**src/rtl/power_frame_packer.sv**
```systemverilog
// Packs N channel power values into SYNC/SEQ/data/CSUM byte frames for the UART FIFO.
// Latency: SYNC presented one cycle after the last channel goes fresh; stalls in place on fifo_full_i.
module power_frame_packer #(
  parameter int         NUM_CH    = 4,
  parameter int         DW        = 16,
  parameter logic [7:0] SYNC_BYTE = 8'hA5
) (
  input  logic                   clk,
  input  logic                   rst,
  input  logic [NUM_CH*DW-1:0]   data_i,
  input  logic [NUM_CH-1:0]      valid_i,
  input  logic                   fifo_full_i,
  output logic [7:0]             data_o,
  output logic                   wr_en_o,
  output logic                   busy_o,
  output logic                   frame_done_o,
  output logic [15:0]            drop_cnt_o
);

  localparam int BPC = (DW + 7) / 8;
  localparam int PW  = BPC * 8;
  localparam int NB  = NUM_CH * BPC;
  localparam int CW  = $clog2(NB + 1);
  localparam int DCW = $clog2(NUM_CH + 1);

  typedef enum logic [2:0] {S_IDLE, S_SYNC, S_SEQ, S_DATA, S_CSUM} state_t;

  state_t                 state;
  logic [NUM_CH*DW-1:0]   cap_q;
  logic [NUM_CH*DW-1:0]   snap_q;
  logic [NUM_CH-1:0]      fresh_q;
  logic [7:0]             seq_q;
  logic [7:0]             acc_q;
  logic [CW-1:0]          cnt_q;
  logic [7:0]             dbyte [NB];
  logic [7:0]             next_byte;
  logic                   start;
  logic                   last_data;
  logic [DCW-1:0]         n_drop;
  logic [16:0]            drop_sum;

  assign start     = (state == S_IDLE) && (&fresh_q);
  assign busy_o    = (state != S_IDLE);
  assign wr_en_o   = (state != S_IDLE) && !fifo_full_i;
  assign last_data = (cnt_q == CW'(NB - 1));

  // Frame-order byte view of the snapshot: each channel zero-extended, MSB byte first.
  for (genvar k = 0; k < NUM_CH; k++) begin : g_ch
    logic [PW-1:0] ext;
    assign ext = PW'(snap_q[k*DW +: DW]);
    for (genvar b = 0; b < BPC; b++) begin : g_byte
      assign dbyte[k*BPC + b] = ext[(BPC-1-b)*8 +: 8];
    end
  end

  always_comb begin
    next_byte = dbyte[0];
    for (int i = 0; i < NB; i++)
      if (CW'(i) == cnt_q + CW'(1)) next_byte = dbyte[i];
  end

  // A strobe on the snapshot edge lands in a freshly cleared slot, so it never counts as a drop.
  always_comb begin
    n_drop = '0;
    for (int k = 0; k < NUM_CH; k++)
      if (valid_i[k] && fresh_q[k] && !start) n_drop = n_drop + DCW'(1);
  end

  assign drop_sum = {1'b0, drop_cnt_o} + 17'(n_drop);

  always_ff @(posedge clk or posedge rst) begin
    if (rst) begin
      cap_q      <= '0;
      snap_q     <= '0;
      fresh_q    <= '0;
      drop_cnt_o <= '0;
    end else begin
      for (int k = 0; k < NUM_CH; k++)
        if (valid_i[k]) cap_q[k*DW +: DW] <= data_i[k*DW +: DW];
      if (start) begin
        snap_q  <= cap_q;
        fresh_q <= valid_i;
      end else begin
        fresh_q <= fresh_q | valid_i;
      end
      drop_cnt_o <= drop_sum[16] ? 16'hFFFF : drop_sum[15:0];
    end
  end

  always_ff @(posedge clk or posedge rst) begin
    if (rst) begin
      state        <= S_IDLE;
      data_o       <= '0;
      frame_done_o <= 1'b0;
      seq_q        <= '0;
      acc_q        <= '0;
      cnt_q        <= '0;
    end else begin
      frame_done_o <= 1'b0;
      case (state)
        S_IDLE: if (start) begin
          state  <= S_SYNC;
          data_o <= SYNC_BYTE;
          acc_q  <= '0;
        end
        S_SYNC: if (wr_en_o) begin
          state  <= S_SEQ;
          data_o <= seq_q;
        end
        S_SEQ: if (wr_en_o) begin
          state  <= S_DATA;
          data_o <= dbyte[0];
          acc_q  <= acc_q + data_o;
          cnt_q  <= '0;
        end
        S_DATA: if (wr_en_o) begin
          acc_q <= acc_q + data_o;
          if (last_data) begin
            state  <= S_CSUM;
            data_o <= acc_q + data_o;
          end else begin
            cnt_q  <= cnt_q + CW'(1);
            data_o <= next_byte;
          end
        end
        S_CSUM: if (wr_en_o) begin
          state        <= S_IDLE;
          data_o       <= '0;
          seq_q        <= seq_q + 8'd1;
          frame_done_o <= 1'b1;
        end
        default: state <= S_IDLE;
      endcase
    end
  end

endmodule

```
**config.mk**
```make
export PLATFORM = asap7
export DESIGN_NAME = power_frame_packer
export DESIGN_NICKNAME = d
export VERILOG_FILES = /design/src/rtl/power_frame_packer.sv
export SDC_FILE = /design/constraint.sdc
export NUM_CORES = 1
export LEC_CHECK = 0
export BUFFER_PORTS_ARGS = -buffer_cell BUFx2_ASAP7_75t_R
export CORE_MARGIN = 1
export CORE_UTILIZATION = 35
export CORNER = WC
export CTS_CLUSTER_SIZE = 14
export DETAILED_ROUTE_END_ITERATION = 8
export SETUP_SLACK_MARGIN = 10.0
export SLEW_MARGIN = 20
export SYNTH_ARGS = -nofsm -noshare
export SYNTH_HDL_FRONTEND = slang
export SYNTH_SLANG_ARGS = --single-unit
```
**constraint.sdc**
```tcl
# times in ps, capacitances in fF
create_clock -name clk -period 1030 [get_ports clk]
set_input_delay 103 -clock clk [delete_from_list [all_inputs] [get_ports clk]]
set_output_delay 103 -clock clk [all_outputs]
set_load 5 [all_outputs]
```
==> metrics.md, run 1 <==
| Metric | Value |
|---|---|
| Status | `completed` |
| Via count | `around 8.6k` |
| Placed Cells | `1,185` |
| Fin crit period | `~900 ps` |
| Die height | `about 21 um` |
| Gr ovfl total | `0` |
| Final Wtd Congestion | `0.541` |
| IO buf count | `a little under 100` |
| DRT antenna net count | `0` |
| Synth area leader | `DFFASRHQNx1` |
| Worst VDD drop | `0.00135 V` |
| H-Tree Depth | `4` |
| CP max stage delay | `roughly 150 ps` |
| DP HPWL | `between 1500 and 2000 um` |
| Post-cts repair resize count | `0` |
| # clock sinks | `180` |
| Top cell type's share of synthesized area | `0.525` |
| Worst-Skew Late Latency | `~130 ps` |
| Register area share after synthesis | `0.525` |
| PwrDens | `about 4400 nW/um2` |
| # DRC | `0` |
| Crit share post-route | `0.878` |
| Layout Utilization | `0.424` |
| Antenna Cells | `0` |
| Tightest Pin Transition | `between 200 and 250 ps` |
| # nets final | `approximately 1.2k` |
| Crit Path Class | `flip-flop to flip-flop` |
| Worst path required time | `1124 ps` |
| M3 Wirelength | `1310 um` |
| Mean Syn Cell Area | `0.161 um2` |
| Critical path peak fanout | `10` |
| CTS Root Cell | `BUFx4` |
| Slew headroom | `0.274` |
| Share of layout cells above drive strength 1 | `0.380` |
| Area Overhead vs Synth | `20.1%` |
| Max cap viols | `0` |
| # rows | `between 70 and 80` |
| R2R Path Start | `state[2]` |
| Total power | `0.000695 W` |
| Fin worst setup slack | `125 ps` |
| Setup WS pre-CTS | `approximately 130 ps` |
| Clock Skew | `9.22 ps` |
| RSZ-0062 raised after global routing | `no` |
| Routed M2 length | `between 1000 and 1500 um` |
| Worst Setup SP | `state[2]` |
| Max Used Layer | `M5` |
| Num CTS Buffers | `17` |
| Hold Path Origin | `data_i[54]` |
| Leak pwr | `around 1500 nW` |
| Initial Utilization | `0.353` |
| Top cells by area, synth | `DFFASRHQNx1 (52%), OA21x2 (7.0%), AOI21x1 (6.3%)` |
| Longest Clk Path Bufs | `2` |
| Final hold vios | `0` |
| Synthesis Warnings | `1` |
| Starting DRT DRC Count | `~210` |
| Non-Filler Instances | `1,275` |
| Avg WL per Cell | `roughly 2.0 um` |
| Routed wire length | `~2600 um` |
| First-pass GRT wire length | `a little over 4000 um` |
| CP endpoint kind | `flip-flop` |
| Syn Inst Count | `around 810` |
| Vias per cell | `roughly 6.7` |
| Final Max Slew Viols | `0` |
| Via count of the first global-routing pass | `between 7k and 8k` |
| Worst EP arrival | `999 ps` |
| Unique masters post-synth | `37` |
| Tightest Hold Check Type | `input pin to flip-flop` |
| Worst-path cell with the longest stage delay | `DFFASRHQNx1` |
| Chip width | `21.3 um` |
| Final setup violation count | `0` |
| Drt first pass iters | `4` |
| DIE AREA | `between 400 and 500 um2` |
| Launching element type of the critical path | `flip-flop` |
| Top Ports | `slightly below 100` |
| Critical-path cell list | `NAND3x2 > OR2x2 > AND3x1 > FAx1 > BUFx2 > INVx1 > AND3x1 > AND2x2 > XNOR2x2 > FAx1 > INVx1 > MAJx2 > OR5x1 > XNOR2x2 > OR2x2` |
| Syn Std Cell Area | `approximately 130 um2` |
| Core area | `between 300 and 400 um2` |
| GRT Total Usage | `0.0709` |
| TritonCTS clock tree | `built` |
| WL M4 | `between 150 and 200 um` |
| Post-Route Setup TNS | `0 ps` |
| Fmax achieved | `between 1000 and 1500 MHz` |
| Largest net degree at the start of global routing | `79` |
| Clock slew at reported path FFs | `25 ps` |
| Synthesized flop and latch total | `between 150 and 200` |
-- cell families after synthesis --
logic type / Yosys count / synth area share
fa+ha+maj: 11 / 0.0150
flops: 180 / 0.525
compound gates: 262 / 0.229
other cells: 1 / 0.000336
simple gates: 234 / 0.162
buf+inv: 101 / 0.0456
xor+xnor: 19 / 0.0235
-- per-stage QoR --
| step | instance area (um2) | hold slack (ps) |
|---|---|---|
| after floorplan | 138 | 79.0 |
| after global placement | 146 | 81.7 |
| after detailed placement | 146 | 82.9 |
| after CTS | 151 | 0.833 |
| after global routing | 156 | 0.0888 |
| final | 156 | 9.44 |
-- placed cells by master, fill, tap and decap left out, types with 7 or more instances in the layout --
cell and instances:
AOI21x1 70, BUFx2 155, AND2x2 83, OR2x2 16, FAx1 7, OR4x1 9
AO21x1 30, OR3x1 28, INVx4 7, OAI21x1 26, DFFASRHQNx1 180, OA21x2 89
INVx1 50, XNOR2x2 13, OA211x2 10, BUFx10 17, AO221x1 23, OA222x2 8
AND3x1 10, TIEHIx1 180, NAND2x1 73
-- worst max-delay path: cells and delay by family (launching register included) --
| family | cells | cell delay, ps |
|---|---|---|
| fa+ha+maj | 3 | 202 |
| buf+inv | 3 | 89 |
| simple gates | 7 | 326 |
| xor+xnor | 2 | 105 |
| flops | 1 | 147 |
-- state kept, by name, summed over array words and instances, names as in the netlist --
register	count
fresh_q	4
acc_q	8
state	3
seq_q	8
drop_cnt_o	16
frame_done_o	1
cnt_q	4
data_o	8
snap_q	64
cap_q	64
-- synth_stat cells (all sizes together) --
library cell,count
DFFASRHQN,180
OR3,28
NAND2,73
AND2,83
OA222,8
OA221,1
OR4,10
AND3,10
OR2,16
AOI21,70
INV,55
FA,7
NOR3,1
XNOR2,14
AND4,5
AO221,23
AOI221,1
AO21,31
OA211,10
NAND3,1
MAJ,4
OA21,89
BUF,46
XOR2,5
OR5,1
AOI22,1
AO32,2
OAI21,26
TIEHI,1
NOR2,6
-- area by class of cell --
cell class | count | area, um2
timing repair buffer | 161 | 13.1
clock inverter | 11 | 0.991
sequential | 180 | 68.2
fill | 1885 | 212
tap | 142 | 4.14
inverter | 55 | 2.51
tie | 180 | 7.87
clock buffer | 20 | 3.59
multi-input combinational | 526 | 55.8
-- worst paths after layout --
kind / to / depth (start not counted) / slack (ps)
setup / recovery: drop_cnt_o[14] / 15 / 125
min in group asynchronous: cap_q[16] / 3 / 14
setup reg to reg: drop_cnt_o[14] / 15 / 125
hold reg to reg: snap_q[37] / 1 / 82
max in group asynchronous: snap_q[55] / 7 / 750
hold / removal: cap_q[54] / 2 / 9
-- repair_timing --
action,4_1_cts,5_1_grt
setup buffers,0,0
hold buffers,0,53
hold endpoints to repair,0,65
-- report_power, final --
part	switching [W]	leakage [nW]	total, W	internal [W]
clock	0.0000608	88.6	0.000121	0.0000602
combinational	0.000146	895	0.000299	0.000152
sequential	0.0000495	470	0.000275	0.000225
total	0.000256	1450	0.000695	0.000437
-- layer usage --
metal	global-route usage	vias to the layer above
M1	-	3190
M2	0.169	4932
M3	0.141	380
M4	0.0188	78
M5	0.0184	0
M6	0	0
M7	0	-
(Power assumes the default switching activity.)
==> run 2, diff against run 1 <==
ABC_AREA = 1   (was default)
==> run 2 against run 1 <==
Compared with the run above: first-iteration DRC count up 35%; synthesized cell count grew 15%; sequential share of layout area shrank 1.9 points; global-route usage down 0.077 points; core utilization increased by 0.19 points; cell count is 11% higher; largest power group unchanged; maximum frequency is 6.0% lower; non-clock buffer count up 11; clock skew grew 0.42 ps; total power rose by 5.2%.
==> metrics.md, run 2 <==
| Metric | Value |
|---|---|
| Unique masters post-synth | `32 (-14%)` |
| PwrDens | `4480 nW/um2 (+0.70%)` |
| Core area | `383 um2 (+4.0%)` |
| Starting DRT DRC Count | `282 (+35%)` |
| Routed wire length | `2650 um (+1.9%)` |
| Drt first pass iters | `4 (unchanged)` |
| Top cell type's share of synthesized area | `0.500 (-0.0243)` |
| FFs w/ async S/R, synth | `1.00 (unchanged)` |
| M3 Resource Use GR | `0.139 (-0.00188)` |
| # rows | `72 (+1.4%)` |
| Gr busiest metal | `M2` |
| Clock Skew | `9.64 ps (+0.418 ps)` |
| Post-Route Setup TNS | `0 ps (unchanged)` |
| R2r setup slk | `67 ps (-58 ps)` |
| # nets final | `1,332 (+11%)` |
| Main combinational cell family by area after synthesis | `compound AO/OA/AOI/OAI gates` |
| Fmax achieved | `1040 MHz (-6.0%)` |
| Antenna Cells | `0 (unchanged)` |
| Main synth FF type | `DFFASRHQNx1` |
| Synth area leader | `DFFASRHQNx1` |
| First-pass GRT wire length | `4280 um (+4.1%)` |
| Syn Std Cell Area | `136 um2 (+4.9%)` |
| Chip width | `21.7 um (+2.2%)` |
| XOR/XNOR share of the synthesized area | `0.0212 (-0.00237)` |
| TritonCTS clock tree | `built` |
| Mean Syn Cell Area | `0.147 um2 (-8.9%)` |
| DRT antenna net count | `0 (unchanged)` |
| Placed Cells | `1,312 (+11%)` |
| Share of layout cells above drive strength 1 | `0.202 (-0.177)` |
| Delay-heaviest family, CP | `simple AND/OR/NAND/NOR gates` |
| DP HPWL | `1980 um (+4.8%)` |
| Crit share post-route | `0.935 (+0.0563)` |
| Compound-cell area share of the yosys netlist | `0.224 (-0.00450)` |
| Top Ports | `98 (unchanged)` |
| R2R Path Start | `state[2]` |
| Synthesis Warnings | `1 (unchanged)` |
| Worst-path cell with the longest stage delay | `DFFASRHQNx1` |
| GRT Total Usage | `0.0701 (-0.000772)` |
| Leak pwr | `1430 nW (-1.3%)` |
| CP bufs+invs | `4 (+1)` |
| Crit Path Class | `flip-flop to flip-flop` |
| Gr ovfl total | `0 (unchanged)` |
| FF-to-FF path depth | `16 (+1)` |
| Initial Utilization | `0.356 (+0.00300)` |
| Commonest cells after routing, fill and taps aside | `DFFASRHQNx1 (180), TIEHIx1 (180), NOR2x1 (165), BUFx2 (165), AO21x1 (144)` |
| Slew headroom | `0.276 (+0.00197)` |
| Final hold vios | `0 (unchanged)` |
| Worst path required time | `1119 ps (-5 ps)` |
| Reg2reg end | `drop_cnt_o[7]` |
| Tightest Pin Transition | `232 ps (-0.631 ps)` |
| # clock sinks | `180 (unchanged)` |
| Adder-Cell Fraction of Synth Area | `0.0105 (-0.00455)` |
| Area Overhead vs Synth | `19.7%` |
| CTS Root Cell | `BUFx4` |
| Via count | `8,935 (+4.1%)` |
| CP max stage delay | `143 ps (-4 ps)` |
| Register area share after synthesis | `0.500 (-0.0243)` |
| Critical path peak fanout | `34 (+24)` |
| Final setup violation count | `0 (unchanged)` |
| Largest net degree at the start of global routing | `84 (+6.3%)` |
| Via count of the first global-routing pass | `8,501 (+9.4%)` |
| # DRC | `0 (unchanged)` |
| DIE AREA | `472 um2 (+4.4%)` |
| Clock slew at reported path FFs | `26 ps (about the same)` |
| Fin crit period | `963 ps (+58.0 ps)` |
| Non-Filler Instances | `1,410 (+11%)` |
| Launching element type of the critical path | `flip-flop` |
| Top cells by area, synth | `DFFASRHQNx1 (50%), NOR2x1 (11%), AO21x1 (9.2%)` |
| Synthesized flop and latch total | `180 (unchanged)` |
| Simple-Gate Fraction of Synth Area | `0.178 (+0.0156)` |
| Die height | `21.7 um (+2.2%)` |
| Worst EP arrival | `1052 ps (+53 ps)` |
| M2 Use GR | `0.161 (-0.00804)` |
| Final Wtd Congestion | `0.560 (+3.4%)` |
| Most common cell in the netlist | `DFFASRHQNx1` |
| Worst VDD drop | `0.00163 V (+21%)` |
| Avg WL per Cell | `1.88 um (-7.9%)` |
| Longest Clk Path Bufs | `2 (unchanged)` |
| Critical-path cell list | `NAND3x2 > NOR2x1 > INVx4 > AND3x1 > FAx1 > BUFx3 > NOR2x1 > INVx1 > NOR3x1 > INVx1 > NAND2x2 > AOI21x1 > NAND2x1 > AOI21x1 > NAND3x2 > NAND2x1` |
| Most instantiated cells after synthesis | `DFFASRHQNx1 (180), NOR2x1 (165), AO21x1 (144), INVx1 (121), OAI21x1 (70)` |
| H-Tree Depth | `4 (unchanged)` |
| Max cap viols | `0 (unchanged)` |
| RSZ-0062 raised after global routing | `no` |
| Worst-Skew Late Latency | `130 ps (about the same)` |
| Tightest Hold Check Type | `input pin to asynchronous set/reset pin` |
| Status | `completed` |
| Num CTS Buffers | `17 (unchanged)` |
| CP endpoint kind | `flip-flop` |
| Syn Inst Count | `930 (+15%)` |
| Top flop regs | `cap_q (64), snap_q (64), drop_cnt_o (16)` |
| Vias per cell | `6.34 (-5.8%)` |
| M4 GRT Util | `0.0204 (+0.00155)` |
| Final Max Slew Viols | `0 (unchanged)` |
| IO buf count | `97 (unchanged)` |
==> run 2: cells by family (layout without fill, tap and decap cells) <==
family	after synthesis	count (layout)
other	1	180
AND/OR/NAND/NOR	263	263
buffers and inverters	168	325
AO/OA/AOI/OAI	293	293
XOR/XNOR	18	18
flip-flops	180	180
adder cells (fa/ha/maj)	7	7
==> run 2: how the worst max path moves through the flow <==
stage / start / to / slack, ps / depth (start not counted)
after floorplan: state[0] / drop_cnt_o[0] / 55 / 18
after global placement: state[2] / drop_cnt_o[5] / 70 / 15
after detailed placement: state[2] / drop_cnt_o[7] / 50 / 15
after CTS: state[2] / drop_cnt_o[7] / 43 / 15
after global routing: state[2] / drop_cnt_o[7] / 27 / 16
final: state[2] / drop_cnt_o[7] / 67 / 16
==> run 2: layer usage <==
metal,wire length [um],vias to the layer above
M1,-,3459
M2,1080,5034
M3,1310,366
M4,171,76
M5,90,0
M6,0,0
M7,0,-
==> run 2: area by class of cell <==
type	instances	area, um2
clock inverters	11	1.53
well taps	144	4.20
fillers	1974	220
clock buffers	20	3.95
multi-input cells	581	59.1
repair buffers	172	12.8
flip-flops and latches	180	68.2
inverters	122	5.44
tie cells	180	7.87
==> run 2: worst register-to-register path: stages, from the launching register on <==
cell and delay, ps:
DFFASRHQNx1 143, NAND3x2 57, NOR2x1 51, INVx4 68, AND3x1 72, FAx1 89
BUFx3 42, NOR2x1 23, INVx1 37, NOR3x1 42, INVx1 36, NAND2x2 23
AOI21x1 29, NAND2x1 21, AOI21x1 71, NAND3x2 74, NAND2x1 46
==> run 2: timing repair <==
action                     in CTS  in global routing
hold endpoints to repair       64                  0
gates resized for setup         0                  0
setup buffers                   0                  1
setup endpoints to repair       0                 12
hold buffers                   64                  0
==> run 2: metrics by stage <==
step                      setup WS, ps  power [W]   util  hold WS (ps)  instance area [um2]
after floorplan                   55.3   0.000548      -          80.6                  144
after global placement            70.3   0.000596  0.398          82.8                  153
after detailed placement          50.3   0.000599  0.398          82.8                  153
after CTS                         42.7   0.000734  0.425          4.01                  163
after global routing              27.0   0.000764  0.426          3.27                  163
final                             67.4   0.000731  0.426          8.63                  163
==> run 2: power breakdown <==
part,total (W),switching (W),internal [W]
Sequential,0.000233,0.0000283,0.000204
Clock,0.000132,0.0000639,0.0000677
Combinational,0.000366,0.000219,0.000146
